$ cat config.mk
export PLATFORM = asap7
export DESIGN_NAME = lives_manager
export DESIGN_NICKNAME = d
export VERILOG_FILES = /design/src/rtl/lives_pkg.sv /design/src/rtl/lives_thermo_enc.sv /design/src/rtl/lives_manager.sv
export SDC_FILE = /design/constraint.sdc
export NUM_CORES = 1
export LEC_CHECK = 0
export ABC_AREA = 1
export ABC_CLOCK_PERIOD_IN_PS = 730
export BUFFER_PORTS_ARGS = -buffer_cell BUFx2_ASAP7_75t_R
export CORE_MARGIN = 0.5
export CORE_UTILIZATION = 55
export CORNER = TC
export DETAILED_ROUTE_END_ITERATION = 8
export MAX_ROUTING_LAYER = M5
export PLACE_DENSITY_LB_ADDON = 0.1
export SYNTH_ARGS = -nofsm -noshare
export SYNTH_HDL_FRONTEND = slang
export SYNTH_SLANG_ARGS = --single-unit
$ cat constraint.sdc
# times in ps, capacitances in fF
create_clock -name clk -period 730 [get_ports clk]
set_clock_uncertainty 5 [all_clocks]
set_input_delay 109.5 -clock clk [delete_from_list [all_inputs] [get_ports clk]]
set_output_delay 109.5 -clock clk [all_outputs]
set_load 10 [all_outputs]
$ cat src/rtl/lives_pkg.sv
// Shared types and sizing helper for the life-tracking block and its HUD encoder.
package lives_pkg;

    typedef enum logic [1:0] {
        PLAY      = 2'd0,
        GRACE     = 2'd1,
        GAME_OVER = 2'd2
    } state_t;

    // Smallest bit width able to hold every value in 0..max_val.
    function automatic int cnt_width(input int max_val);
        int w;
        w = 1;
        while ((1 << w) <= max_val) w = w + 1;
        return w;
    endfunction

endpackage

$ cat src/rtl/lives_thermo_enc.sv
// Combinational HUD encoder: thermometer of the life count plus the blinking
// icon of the life just lost while the grace window is running.
module lives_thermo_enc
    import lives_pkg::*;
#(
    parameter int MAX_LIVES = 8,
    parameter int CNT_W     = cnt_width(MAX_LIVES)
) (
    input  logic [CNT_W-1:0]     i_count,
    input  logic [CNT_W-1:0]     i_lost_idx,
    input  logic                 i_blink_on,
    input  logic                 i_grace,
    output logic [MAX_LIVES-1:0] o_enable
);

    logic w_blink_vis;

    // The lost icon only shows while it still sits above the count; a bonus
    // that re-covers it makes it part of the solid thermometer instead.
    assign w_blink_vis = i_grace && i_blink_on && (i_lost_idx >= i_count);

    always_comb begin
        o_enable = '0;
        for (int i = 0; i < MAX_LIVES; i++) begin
            o_enable[i] = (CNT_W'(i) < i_count) ||
                          (w_blink_vis && (CNT_W'(i) == i_lost_idx));
        end
    end

endmodule

$ cat src/rtl/lives_manager.sv
// Life counter with hit/bonus handling, frame-counted grace window after a hit,
// registered HUD icon enables and a game-over level for the game controller.
module lives_manager
    import lives_pkg::*;
#(
    parameter int MAX_LIVES    = 8,
    parameter int INIT_LIVES   = 3,
    parameter int GRACE_FRAMES = 60,
    parameter int BLINK_FRAMES = 8,
    parameter int CNT_W        = cnt_width(MAX_LIVES)
) (
    input  logic                 clk,
    input  logic                 resetN,
    input  logic                 startOfFrame,
    input  logic                 newGame,
    input  logic                 hitPulse,
    input  logic                 bonusPulse,
    output logic [CNT_W-1:0]     livesCount,
    output logic [MAX_LIVES-1:0] enableLives,
    output logic                 invulnerable,
    output logic                 gameOver
);

    localparam int GRACE_W = cnt_width(GRACE_FRAMES);
    localparam int BLINK_W = cnt_width(BLINK_FRAMES);

    state_t                 r_state;
    logic [CNT_W-1:0]       r_lives;
    logic [CNT_W-1:0]       r_lost_idx;
    logic [GRACE_W-1:0]     r_grace_cnt;
    logic [BLINK_W-1:0]     r_blink_cnt;
    logic                   r_blink_on;
    logic [MAX_LIVES-1:0]   r_enable;
    logic                   r_invulnerable;
    logic                   r_game_over;

    state_t                 w_state_nxt;
    logic [CNT_W-1:0]       w_lives_nxt;
    logic [CNT_W-1:0]       w_lost_nxt;
    logic [GRACE_W-1:0]     w_grace_nxt;
    logic [BLINK_W-1:0]     w_blink_cnt_nxt;
    logic                   w_blink_on_nxt;
    logic [MAX_LIVES-1:0]   w_enable_nxt;
    logic                   w_inv_nxt;
    logic                   w_go_nxt;

    function automatic logic [CNT_W-1:0] sat_inc(input logic [CNT_W-1:0] v);
        return (v >= CNT_W'(MAX_LIVES)) ? v : v + CNT_W'(1);
    endfunction

    // State and datapath registers; outputs are registered from next-state values
    // so every event is visible exactly one cycle later.
    always_ff @(posedge clk or negedge resetN) begin
        if (!resetN) begin
            r_state        <= PLAY;
            r_lives        <= CNT_W'(INIT_LIVES);
            r_lost_idx     <= '0;
            r_grace_cnt    <= '0;
            r_blink_cnt    <= '0;
            r_blink_on     <= 1'b1;
            r_invulnerable <= 1'b0;
            r_game_over    <= 1'b0;
            for (int i = 0; i < MAX_LIVES; i++) begin
                r_enable[i] <= (i < INIT_LIVES);
            end
        end else begin
            r_state        <= w_state_nxt;
            r_lives        <= w_lives_nxt;
            r_lost_idx     <= w_lost_nxt;
            r_grace_cnt    <= w_grace_nxt;
            r_blink_cnt    <= w_blink_cnt_nxt;
            r_blink_on     <= w_blink_on_nxt;
            r_enable       <= w_enable_nxt;
            r_invulnerable <= w_inv_nxt;
            r_game_over    <= w_go_nxt;
        end
    end

    always_comb begin
        w_state_nxt     = r_state;
        w_lives_nxt     = r_lives;
        w_lost_nxt      = r_lost_idx;
        w_grace_nxt     = r_grace_cnt;
        w_blink_cnt_nxt = r_blink_cnt;
        w_blink_on_nxt  = r_blink_on;
        if (newGame) begin
            w_state_nxt     = PLAY;
            w_lives_nxt     = CNT_W'(INIT_LIVES);
            w_lost_nxt      = '0;
            w_grace_nxt     = '0;
            w_blink_cnt_nxt = '0;
            w_blink_on_nxt  = 1'b1;
        end else begin
            case (r_state)
                PLAY: begin
                    if (hitPulse && (bonusPulse || r_lives > CNT_W'(1))) begin
                        // A simultaneous bonus cancels the loss but still grants grace.
                        w_lives_nxt     = bonusPulse ? r_lives : r_lives - CNT_W'(1);
                        w_lost_nxt      = w_lives_nxt;
                        w_grace_nxt     = GRACE_W'(GRACE_FRAMES);
                        w_blink_cnt_nxt = '0;
                        w_blink_on_nxt  = 1'b0;
                        w_state_nxt     = GRACE;
                    end else if (hitPulse) begin
                        w_lives_nxt = '0;
                        w_state_nxt = GAME_OVER;
                    end else if (bonusPulse) begin
                        w_lives_nxt = sat_inc(r_lives);
                    end
                end
                GRACE: begin
                    if (bonusPulse) begin
                        w_lives_nxt = sat_inc(r_lives);
                    end
                    if (startOfFrame) begin
                        if (r_grace_cnt <= GRACE_W'(1)) begin
                            w_grace_nxt = '0;
                            w_state_nxt = PLAY;
                        end else begin
                            w_grace_nxt = r_grace_cnt - GRACE_W'(1);
                        end
                        if (r_blink_cnt == BLINK_W'(BLINK_FRAMES - 1)) begin
                            w_blink_cnt_nxt = '0;
                            w_blink_on_nxt  = !r_blink_on;
                        end else begin
                            w_blink_cnt_nxt = r_blink_cnt + BLINK_W'(1);
                        end
                    end
                end
                GAME_OVER: begin
                    w_state_nxt = GAME_OVER;
                end
                default: begin
                    w_state_nxt = PLAY;
                end
            endcase
        end
    end

    always_comb begin
        w_inv_nxt = (w_state_nxt == GRACE);
        w_go_nxt  = (w_state_nxt == GAME_OVER);
    end

    lives_thermo_enc #(
        .MAX_LIVES (MAX_LIVES),
        .CNT_W     (CNT_W)
    ) u_thermo (
        .i_count    (w_lives_nxt),
        .i_lost_idx (w_lost_nxt),
        .i_blink_on (w_blink_on_nxt),
        .i_grace    (w_inv_nxt),
        .o_enable   (w_enable_nxt)
    );

    assign livesCount   = r_lives;
    assign enableLives  = r_enable;
    assign invulnerable = r_invulnerable;
    assign gameOver     = r_game_over;

endmodule

## Yosys cells after proc, flatten, opt, wreduce, memory -nomap -nowiden

Index checks and enable logic that the tools add are counted.

- Bits in writable memories: 0
- Memories kept: 0
- Output and inout bits: 14
- Bits of input ports: 6
- Word-level logic and storage cells: 95
- Latch bits: 0
- Memory bits (read-only): 0
- Flip-flop bits (word level): 31

- Magnitude comparators: 12
- Bitwise gates (word level): 0
- Shift-type cells: 0
- Reductions and logical operators: 25
- Equal/unequal tests: 14
- Add/subtract/negate cells: 4
- Multipliers: 0
- Multiplexer cells: 31
- Divide/modulo/power cells: 0

Operators with widths:

| cell | count |
|---|---|
| $mux 4 | 13 |
| $mux 6 | 4 |
| $eq 3x4->1 const A | 4 |
| $lt 3x4->1 const A | 4 |
| $pmux 4 s2 | 2 |
| $pmux 6 s2 | 1 |
| $logic_and 1x1->1 | 11 |
| $mux 2 | 5 |
| $logic_or 1x1->1 | 9 |
| $add 4x1->4 const B | 2 |
| $eq 2x4->1 const A | 2 |
| $lt 1x4->1 const A | 2 |
| $lt 2x4->1 const A | 2 |
| $le 6x1->1 const B | 1 |
| $ne 3x3->1 const B | 2 |
| $pmux 2 s3 | 1 |
| $sub 6x1->6 const B | 1 |
| $eq 1x4->1 const A | 1 |
| $eq 2x1->1 const B | 2 |
| $eq 2x2->1 const B | 2 |
| $eq 4x3->1 const B | 1 |
| $ge 4x4->1 | 1 |
| $ge 4x4->1 const B | 1 |
| $gt 4x1->1 const B | 1 |
| 8 further kinds | 11 |

## Depth between registers and ports, before layout

Gate-level depths: netlist of run 1.

- Depth in word-level cells: 11
- Mapped depth: 12
- Mapped depth without buffers: 12

## By module

Synthesis of run 1 repeated with hierarchy kept, for this count alone.

- Cells, all modules: 228
- Area total of the unflattened synthesis: 30.472 sq um

By module, submodules not included:

| module | seq. area each (sq um) | cells each | area an instance (sq um) | instances |
|---|---|---|---|---|
| lives_manager | 10.993 | 184 | 26.127 | 1 |
| lives_thermo_enc | 0.000 | 44 | 4.345 | 1 |

## Worst setup path after synthesis of run 1

Ideal clock, no wire load.

- Path kind: input -> register
- From: input port newGame
- To: register r_enable[0], in the netlist enableLives[0]
- Data required time: 696.4 ps
- Stages: 8
- Setup slack: 359.5 ps
- Path buffers: 1
- Setup time: 28.6 ps
- Arrival time: 336.9 ps
- Cells stage by stage: BUFx2 -> INVx1 -> AND3x1 -> OA21x2 -> NOR2x1 -> AOI21x1 -> OAI21x1 -> OAI21x1

- Word-level cells in the longest chain between the ends: 6
- Elaborated cells between the ends (all ways): 12
- Those cells by class: 2 x order compare; 1 x eq/ne; 4 x mux; 5 x reduce/logical

RTL lines:

| element | line | source |
|---|---|---|
| start: declaration | lives_manager.sv:15 | `input logic newGame,` |
| branches (longest 5 deep; another with $ge 4x4->1) | n/a |  |
| $logic_or 1x1->1 * | lives_thermo_enc.sv:25 | `o_enable[i] = (CNT_W'(i) < i_count) \|\|` |
| named net u_thermo.o_enable[0] | lives_thermo_enc.sv:13 | `output logic [MAX_LIVES-1:0] o_enable` |
| end signal: indexed assignment | lives_manager.sv:64 | `r_enable[i] <= (i < INIT_LIVES);` |
| end signal: assignment | lives_manager.sv:73 | `r_enable <= w_enable_nxt;` |
| end: declaration | lives_manager.sv:33 | `logic [MAX_LIVES-1:0] r_enable;` |

Mark *: on every way through the listed nets, which the timed path passes.
A chain may end at the register's enable or synchronous reset.

## Final worst setup path of run 1

- From: register r_lives[3], in the netlist livesCount[3]
- To: register r_enable[4], in the netlist enableLives[4]

- Word-level cells in the longest chain between the ends: 11
- Elaborated cells between the ends (all ways): 30
- Those cells by class: 2 x add/sub; 4 x order compare; 2 x eq/ne; 16 x mux; 6 x reduce/logical

RTL lines:

| element | line | source |
|---|---|---|
| start: declaration | lives_manager.sv:28 | `logic [CNT_W-1:0] r_lives;` |
| start signal: assignment | lives_manager.sv:56 | `r_lives <= CNT_W'(INIT_LIVES);` |
| start signal: assignment | lives_manager.sv:68 | `r_lives <= w_lives_nxt;` |
| $add 4x1->4 (tied with other cells) | lives_manager.sv:48 | `return (v >= CNT_W'(MAX_LIVES)) ? v : v + CNT_W'(1);` |
| $mux 4 / $logic_or 1x1->1 (equally long branches) | lives_manager.sv:48, lives_manager.sv:96 |  |
| $mux 4 / $logic_and 1x1->1 (equally long branches) | lives_manager.sv:107, lives_manager.sv:112, lives_manager.sv:96 |  |
| $mux 4 / $mux 2 (equally long branches) | lives_manager.sv:104, lives_manager.sv:96 |  |
| $mux 4 / $pmux 2 s3 (equally long branches) | lives_manager.sv:96, lives_manager.sv:94 |  |
| $pmux 4 s2 / $mux 2 (equally long branches) | lives_manager.sv:94, lives_manager.sv:86 |  |
| $mux 4 / $eq 2x1->1 (equally long branches) | lives_manager.sv:86, lives_manager.sv:141 |  |
| $ge 4x4->1 / $logic_and 1x1->1 (equally long branches) | lives_thermo_enc.sv:20 | `assign w_blink_vis = i_grace && i_blink_on && (i_lost_idx >= i_count);` |
| $logic_and 1x1->1 | lives_thermo_enc.sv:20 |  |
| $logic_and 1x1->1 | lives_thermo_enc.sv:26 | `(w_blink_vis && (CNT_W'(i) == i_lost_idx));` |
| $logic_or 1x1->1 * | lives_thermo_enc.sv:25 |  |
| named net u_thermo.o_enable[4] | lives_thermo_enc.sv:13 |  |

The timed path passes the listed nets; every way through them passes the cells marked *.

==> flow_summary_export.csv, run 1 <==
group,metric,value,unit
critical_path,arrival,404,ps
timing,fmax,2640,MHz
finish,layoutNonFillerInstCount,336,
min_path,worstHoldPathType,"reg -> reg",
finish,mostFrequentLayoutCells,"INVx1 (35), NAND2x1 (32), DFFASRHQNx1 (29), TIEHIx1 (29), BUFx2 (25)",
clock_tree,post_cts_hold_buffer_count,0,
die,dieArea,69.4,sq um
clock_tree,cts_resized,0,
global_route,grt_max_degree,30,
finish,layout-drive-gt1-share,0.238,
die,core_area,53.1,sq um
pwr,p_per_area,5610,nW/um^2
yosys,avgSynthCellArea,0.128,sq um
placed_design,place_inst,328,
timing,grt_setup_unrepaired,"no",
timing,setup_viol,0,
critical_path,start_kind,"register",
clock_tree,cts_inserted_buffers,5,
die,start_util,0.556,
timing,finalHoldViolCount,0,
finish,fillers,316,
clock_tree,root_buffer,"BUFx2",
yosys,synth_comb_area_leader,"simple AND/OR/NAND/NOR gates",
critical_path,critPathRequiredTime,756,ps
critical_path,cp_max_fo,8,
yosys,synth_top_area_cell,"DFFASRHQNx1",
die,row_count,27,
route,wl,474,microns
timing,min_period,378,ps
route,vias,1946,
clock_tree,cts_buffer_depth,2,
pwr,p_leak,23.3,nW
die,ios,20,
global_route,grt_pass1_vias,1848,
finish,area_growth,16.0,%
yosys,synth-xor-area-share,0.0217,
route,wl_per_cell,1.41,microns
yosys,synth_area_leaders,"DFFASRHQNx1 (37%), NAND2x1 (9.5%), OAI21x1 (7.9%), NOR2x1 (7.1%), INVx1 (5.2%)",
yosys,ys_ff_latch,29,
finish,final_common_cell,"INVx1",
job,cap_violations,0,
yosys,yosys.area_share.simple,0.333,
yosys,synth_top_area_frac,0.372,
clock_tree,cts.clk_slew.worst_paths,29,ps
route,firstDrtPassIters,2,
critical_path,worst_setup_path_end_kind,"register",
placed_design,dpl.hpwl,386,microns
clock_tree,cts_setup_buffers,0,
yosys,synth_compound_area_frac,0.192,
yosys,ys_warn_count,1,
route,vias_per_cell,5.79,
timing,fin_crit_sh,0.518,
route,drc,0,
yosys,synth.distinct_cells,29,
finish,utilization,0.645,
placed_design,globalplace.congestion,0.560,
pwr,max-vdd-ir-drop,1.13,mV
route,antenna_left,0,
yosys,synthCells,230,
timing,slew_headroom,0.580,
timing,tightest_slew,135,ps
yosys,syn_area,29.6,sq um
global_route,grtUsageTotal,0.121,
route,drtIter0Drc,11,
clock_tree,htree_levels,2,
die,die_y,8.33,microns
finish,diodes,0,
placed_design,numPortBuffers,19,
finish,final-seq-area,11.0,sq um
die,die_x,8.33,microns
finish,nets,287,
clock_tree,clk_latency,49,ps
clock_tree,clkSinkCount,29,
timing,setup_tns,0,ps
finish,multi_input_area,16.2,sq um
yosys,yosysSeqAreaShare,0.372,
yosys,yosys.area_share.adder,0,
timing,slew_viol_final,0,
global_route,overflow,0,
clock_tree,cts_tree,"done",
outcome,status,"finished clean",
critical_path,crit_type,"reg -> reg",
global_route,grt_pass1_wl,791,microns
-- metrics by stage --
| stage | hold WS, ps | total power [mW] | cell area (sq um) | setup slack (ps) |
|---|---|---|---|---|
| CTS | 62.5 | 0.193 | 34.3 | 352 |
| finish | 62.2 | 0.192 | 34.3 | 352 |
| detailed placement | 63.7 | 0.158 | 33.4 | 316 |
| floorplan | 61.3 | 0.145 | 30.8 | 360 |
| global placement | 63.0 | 0.158 | 33.4 | 322 |
| global route | 63.9 | 0.199 | 34.3 | 339 |
-- cells by family after synthesis --
| logic type | after synthesis |
|---|---|
| other | 1 |
| and+or+nand+nor | 98 |
| AOI/OAI and AO/OA | 53 |
| buffers and inverters | 45 |
| DFF | 29 |
| xor gates and xnor gates | 4 |
-- synth_stat cells (all sizes together) --
library cell / n
AND4: 1
XOR2: 4
TIEHI: 1
AND2: 13
BUF: 3
NOR3: 1
OR5: 1
AO221: 2
OR3: 4
DFFASRHQN: 29
INV: 42
AO21: 17
NOR2: 27
AO32: 1
NAND3: 6
NAND2: 37
OAI21: 20
OR2: 1
AND3: 7
AOI21: 8
OA21: 5
-- sequential cells by signal, indices dropped and copies added, names as in the netlist --
signal and flops:
r_state 1, r_grace_cnt 6, r_blink_on 1, r_blink_cnt 4, livesCount 4, enableLives 8, r_lost_idx 4, invulnerable 1
-- critical path, cell delays in order, from the launching register on --
cell	delay (ps)
DFFASRHQNx1	104
NAND2x2	33
NOR2x2	18
NOR2x2	29
NAND2x1	21
INVx1	14
OAI21x1	22
NAND2x1	27
OAI21x1	16
AOI21x1	14
OAI21x1	33
OAI21x1	20
-- cell type report --
class | count | share of cell area
clock buffer | 8 | 0.0247
inverter | 42 | 0.0599
multi-input combinational | 155 | 0.472
sequential | 29 | 0.321
tap | 54 | 0.0459
tie | 29 | 0.0370
timing repair buffer | 19 | 0.0404
-- per-layer routing --
| metal | vias up | wire (microns) | part of all wire | global-route usage |
|---|---|---|---|---|
| M1 | 796 | - | - | - |
| M2 | 1057 | 174 | 0.37 | 0.191 |
| M3 | 68 | 264 | 0.56 | 0.205 |
| M4 | 25 | 20 | 0.042 | 0.0267 |
| M5 | 0 | 15 | 0.032 | 0.0305 |
| M6 | 0 | 0 | 0 | - |
| M7 | - | 0 | 0 | - |
-- report_power, final --
part           switching, mW  total [mW]  internal, mW
Sequential           0.00764      0.0561        0.0485
Combinational         0.0651       0.100        0.0354
Clock                 0.0160      0.0357        0.0197
-- path summary, 6_finish.rpt --
| check | start | to | slack [ps] | cells past startpoint |
|---|---|---|---|---|
| max in group asynchronous | resetN | livesCount[0] | 583 | 1 |
| min in group asynchronous | resetN | enableLives[5] | 71 | 1 |
| max reg2reg | livesCount[3] | enableLives[4] | 352 | 11 |
| min | r_blink_cnt[3] | r_blink_cnt[3] | 62 | 2 |
| max | livesCount[3] | enableLives[4] | 352 | 11 |
| min reg2reg | r_blink_cnt[3] | r_blink_cnt[3] | 62 | 2 |
Note: power is estimated with default switching activity, not from simulation.
==> run 2, diff against run 1 <==
--- a/config.mk
+++ b/config.mk
@@ -6,10 +6,10 @@
 export NUM_CORES = 1
 export LEC_CHECK = 0
 export ABC_AREA = 1
-export ABC_CLOCK_PERIOD_IN_PS = 730
+export ABC_CLOCK_PERIOD_IN_PS = 315
 export BUFFER_PORTS_ARGS = -buffer_cell BUFx2_ASAP7_75t_R
 export CORE_MARGIN = 0.5
-export CORE_UTILIZATION = 55
+export CORE_UTILIZATION = 54
 export CORNER = TC
 export DETAILED_ROUTE_END_ITERATION = 8
 export MAX_ROUTING_LAYER = M5
==> constraint.sdc (replaced) <==
# times in ps, capacitances in fF
create_clock -name clk -period 315 [get_ports clk]
set_clock_uncertainty 5 [all_clocks]
set_input_delay 47.25 -clock clk [delete_from_list [all_inputs] [get_ports clk]]
set_output_delay 47.25 -clock clk [all_outputs]
set_load 10 [all_outputs]
==> run 2 against run 1 <==
Net effect:
- the flow now finishes with violations (negative setup slack)
- global-route usage rose by 1.0 points
- critical path type unchanged
- via count rose by 9.1%
- core utilization rose by 7.4 points
- clock power rose by 96%
- sequential cell count did not move
- power rose by 150%
==> flow_summary_export.csv, run 2 (same netlist as run 1, synthesis figures left out) <==
group,metric,value,unit
outcome,status,"finished, violations left",
outcome,violations,"negative setup slack",
timing,holdWs,6.00,ps
pwr,p_leak,30.7,nW
route,antenna_left,0,
pwr,max-vdd-ir-drop,2.33,mV
finish,mostFrequentLayoutCells,"BUFx3 (42), INVx1 (32), NAND2x1 (32)",
critical_path,crit_start,"r_state[1]",
job,cap_violations,0,
die,ios,20,
die,dieArea,70.5,sq um
route,drtIter0Drc,37,
critical_path,rr_endpoint,"enableLives[2]",
pwr,p_per_area,12400,nW/um^2
die,die_x,8.40,microns
die,die_y,8.40,microns
timing,slew_headroom,0.568,
timing,fin_crit_sh,1.03,
finish,diodes,0,
route,drc,0,
global_route,grt_pass1_wl,865,microns
clock_tree,cts_inserted_buffers,5,
clock_tree,htree_levels,2,
critical_path,critPathRequiredTime,344,ps
timing,finalHoldViolCount,0,
placed_design,place_inst,371,
critical_path,r2r_cells,13,
die,row_count,27,
timing,setup_viol,8,
placed_design,globalplace.congestion,0.578,
min_path,worstHoldPathType,"in -> async",
critical_path,worstSetupEndpoint,"enableLives[2]",
critical_path,rr_startpoint,"r_state[1]",
clock_tree,cts.clk_slew.worst_paths,31,ps
timing,grt_setup_unrepaired,"yes",
placed_design,dpl.hpwl,425,microns
critical_path,crit_type,"reg -> reg",
clock_tree,cts_tree,"done",
die,start_util,0.552,
route,wl_per_cell,1.35,microns
critical_path,reg2reg_slack,-8,ps
timing,fmax,3090,MHz
global_route,overflow,0,
die,core_area,53.5,sq um
timing,min_period,323,ps
global_route,grtUsageTotal,0.132,
global_route,grt_pass1_vias,1992,
finish,layoutNonFillerInstCount,382,
timing,fin_ws,-8.32,ps
clock_tree,clkSinkCount,29,
critical_path,arrival,352,ps
route,vias,2124,
finish,largest_reg_flops,8,
critical_path,start_kind,"register",
route,vias_per_cell,5.56,
placed_design,numPortBuffers,19,
finish,nets,333,
finish,layout-drive-gt1-share,0.354,
route,firstDrtPassIters,4,
finish,final_common_cell,"BUFx3",
clock_tree,cts_buffer_depth,2,
route,wl,514,microns
clock_tree,clk_latency,50,ps
timing,slew_viol_final,0,
finish,area_growth,30.2,%
timing,tightest_slew,138,ps
global_route,grt_max_degree,30,
clock_tree,root_buffer,"BUFx2",
critical_path,worst_setup_path_end_kind,"register",
critical_path,cp_max_fo,8,
==> run 2: worst min path at each step <==
| stage | slack, ps | end |
|---|---|---|
| finish | 6 | enableLives[6] |
| global placement | 63 | r_blink_cnt[3] |
| floorplan | 16 | enableLives[0] |
| detailed placement | 63 | r_blink_cnt[3] |
| global route | 8 | enableLives[6] |
| CTS | 10 | enableLives[6] |
==> run 2: worst max-delay path, cell delays in order, from the launching register on <==
cell,delay (ps)
DFFASRHQNx1,77
BUFx3,32
INVx3,9
AOI21x1,13
INVx1,14
AOI21x1,16
OAI21x1,20
INVx1,13
OAI21x1,24
OAI21x1,16
AOI21x1,16
OAI21x1,12
BUFx6f,23
OAI21x1,13
==> run 2: routing by layer <==
metal,wire [microns],global-route usage
M7,0,-
M4,25,0.0289
M5,16,0.0315
M3,280,0.210
M2,191,0.223
M6,0,-
==> run 2: area by class of cell <==
class / count / area (sq um)
Tie cell: 29 / 1.27
Inverter: 42 / 2.10
Sequential cell: 29 / 11.0
Multi-Input combinational cell: 155 / 16.2
Clock buffer: 7 / 0.612
Fill cell: 317 / 15.0
Clock inverter: 1 / 0.0729
Timing Repair Buffer: 65 / 5.64
Tap cell: 54 / 1.57
==> run 2: repair_timing <==
action                                  4_1_cts  5_1_grt
hold buffers                                  0        0
hold endpoints to repair                      0        0
resized for setup                             1        2
pin swaps                                     2        3
endpoints found under the setup margin        8       17
setup buffers                                 1        2
==> run 2: stage by stage <==
step / area (sq um) / util / setup slack, ps / TNS [ps] / power, mW
after global placement: 37.4 / 0.699 / -13.1 / -104 / 0.406
final: 38.5 / 0.719 / -8.32 / -59.7 / 0.478
after detailed placement: 37.4 / 0.699 / -16.0 / -127 / 0.407
after CTS: 38.2 / 0.714 / -9.35 / -70.3 / 0.477
after global routing: 38.5 / 0.719 / -22.0 / -172 / 0.494
after floorplan: 30.8 / - / -31.1 / -248 / 0.336
==> run 2: power breakdown <==
part | internal, mW | switching, mW | total [mW]
sequential | 0.112 | 0.0133 | 0.126
clock | 0.0311 | 0.0388 | 0.0699
combinational | 0.117 | 0.165 | 0.282
==> run 3, diff against run 2 <==
--- a/config.mk
+++ b/config.mk
@@ -8,8 +8,10 @@
 export ABC_AREA = 1
 export ABC_CLOCK_PERIOD_IN_PS = 315
 export BUFFER_PORTS_ARGS = -buffer_cell BUFx2_ASAP7_75t_R
+export CELL_PAD_IN_SITES_DETAIL_PLACEMENT = 1
+export CELL_PAD_IN_SITES_GLOBAL_PLACEMENT = 1
 export CORE_MARGIN = 0.5
-export CORE_UTILIZATION = 54
+export CORE_UTILIZATION = 43
 export CORNER = TC
 export DETAILED_ROUTE_END_ITERATION = 8
 export MAX_ROUTING_LAYER = M5
==> run 3 against run 2 <==
Net effect:
- the run still ends with negative setup slack unresolved
- critical path depth did not move
- sequential share of layout area fell by 0.53 points
- worst setup slack got worse by 5.3 ps
- routed wire length rose by 23%
- maximum frequency fell by 1.6%
- sequential power barely moved
- global-route usage fell by 0.54 points
==> flow_summary_export.csv, run 3 (same netlist as run 1, synthesis figures left out) <==
group,metric,value,unit
die,start_util,0.445,
timing,min_period,329,ps
route,firstDrtPassIters,2,
timing,setup_tns,-102,ps
finish,postLayoutCellArea,39.2,sq um
critical_path,crit_start,"r_state[1]",
global_route,grt_pass1_wl,1.06,mm
pwr,clock_power_share,0.177,
timing,fin_crit_sh,1.04,
placed_design,post_dp_cell_area,37.6,sq um
critical_path,start_kind,"register",
critical_path,rr_endpoint,"enableLives[2]",
finish,largest_reg_flops,8,
route,vias_per_cell,5.72,
finish,mostFrequentLayoutCells,"BUFx3 (41), NAND2x1 (32), INVx1 (31)",
global_route,grt_max_degree,30,
route,vias,2229,
pwr,internal_power,0.281,mW
route,route.m3.wl,364,microns
pwr,max-vdd-ir-drop,2.35,mV
clock_tree,cts_buffer_depth,2,
route,wl_m4,28,microns
timing,finalHoldViolCount,0,
timing,fmax,3040,MHz
pwr,p_sw,0.222,mW
critical_path,worstSetupEndpoint,"enableLives[2]",
critical_path,rr_startpoint,"r_state[1]",
finish,diodes,0,
die,row_count,30,
route,drtIter0Drc,29,
pwr,power.share.combinational,0.573,
pwr,p_leak,31.7,nW
clock_tree,cts_tree,"done",
placed_design,dpl.hpwl,512,microns
timing,grt_setup_unrepaired,"yes",
timing,slew_headroom,0.564,
finish,final_common_cell,"BUFx3",
outcome,violations,"negative setup slack",
job,cap_violations,0,
pwr,switching_share,0.441,
route,drc,0,
pwr,p_per_area,12800,nW/um^2
clock_tree,clk_latency,50,ps
critical_path,reg2reg_slack,-14,ps
pwr,seqPwrFrac,0.250,
finish,layout-drive-gt1-share,0.361,
route,wl_per_cell,1.62,microns
die,die_x,9.29,microns
global_route,overflow,0,
clock_tree,root_buffer,"BUFx2",
clock_tree,cts_inserted_buffers,5,
die,ios,20,
timing,setup_viol,8,
critical_path,worst_setup_path_end_kind,"register",
critical_path,critPathRequiredTime,343,ps
placed_design,globalplace.congestion,0.559,
timing,slew_viol_final,0,
finish,fillers,526,
critical_path,arrival,357,ps
die,dieArea,86.3,sq um
route,wl,631,microns
min_path,worstHoldPathType,"in -> async",
global_route,grtUsageTotal,0.126,
critical_path,cp_max_fo,8,
die,core_area,66.5,sq um
critical_path,crit_type,"reg -> reg",
finish,utilization,0.590,
clock_tree,clkSinkCount,29,
route,drt-m2-wl,221,microns
placed_design,numPortBuffers,19,
finish,nets,335,
die,die_y,9.29,microns
clock_tree,cts.clk_slew.worst_paths,30,ps
outcome,status,"finished, violations left",
clock_tree,htree_levels,2,
critical_path,r2r_cells,13,
route,antenna_left,0,
finish,area_growth,32.7,%
timing,tightest_slew,140,ps
timing,fin_ws,-13.7,ps
global_route,grt_pass1_vias,2336,
[run 3: power by group through the flow]
stage,combinational (mW),clock (mW),sequential [mW]
after CTS,0.289,0.0899,0.126
final,0.288,0.0890,0.126
after floorplan,0.206,0,0.130
after global placement,0.276,0,0.129
after detailed placement,0.279,0,0.130
after global routing,0.301,0.0929,0.127
[run 3: timing repair]
| item | CTS | global route |
|---|---|---|
| setup buffers | 6 | 0 |
| pin swaps | 9 | 0 |
| hold buffers | 0 | 0 |
| resized for setup | 3 | 1 |
| endpoints found under the setup margin | 9 | 15 |
[run 3: worst min path at each step]
stage / startpoint / endpoint / slack [ps] / cells after the start
after floorplan: resetN / enableLives[0] / 16 / 0
after global placement: r_blink_cnt[3] / r_blink_cnt[3] / 63 / 2
after detailed placement: r_blink_cnt[3] / r_blink_cnt[3] / 64 / 2
after CTS: resetN / enableLives[5] / 11 / 1
after global routing: resetN / enableLives[5] / 10 / 1
final: resetN / enableLives[5] / 9 / 1
[run 3: worst max-delay path: stages (launching register included)]
cell and delay [ps]:
DFFASRHQNx1 78, BUFx3 33, INVx3 9, AOI21x1 13, INVx1 14, AOI21x1 16
NAND2x1 19, NAND2x1 19, NOR2x1 22, OAI21x1 14, AOI21x1 15, OAI21x1 13
BUFx6f 24, OAI21x1 14
[run 3: layout make-up]
type	instances	area, sq um	area share
inverter	42	2.13	0.0543
clock buffer	8	0.919	0.0234
tie	29	1.27	0.0323
tap	60	1.75	0.0446
sequential	29	11.0	0.280
timing repair buffer	67	5.99	0.153
multi-input combinational	155	16.2	0.412
[run 3: metrics by stage]
stage | total power, mW | worst slack [ps] | hold WS (ps) | instances
CTS | 0.505 | -12.1 | 10.7 | 390
finish | 0.503 | -13.7 | 8.64 | 390
detailed placement | 0.409 | -25.8 | 64.0 | 376
global route | 0.521 | -29.0 | 9.98 | 390
global placement | 0.406 | -19.7 | 63.2 | 376
floorplan | 0.336 | -31.1 | 15.6 | 258
[run 3: layer usage]
layer  part of all wire  GRT usage
M3                 0.58      0.222
M5                0.025     0.0250
M4                0.044     0.0230
M7                    0          -
M2                 0.35      0.199
M6                    0          -
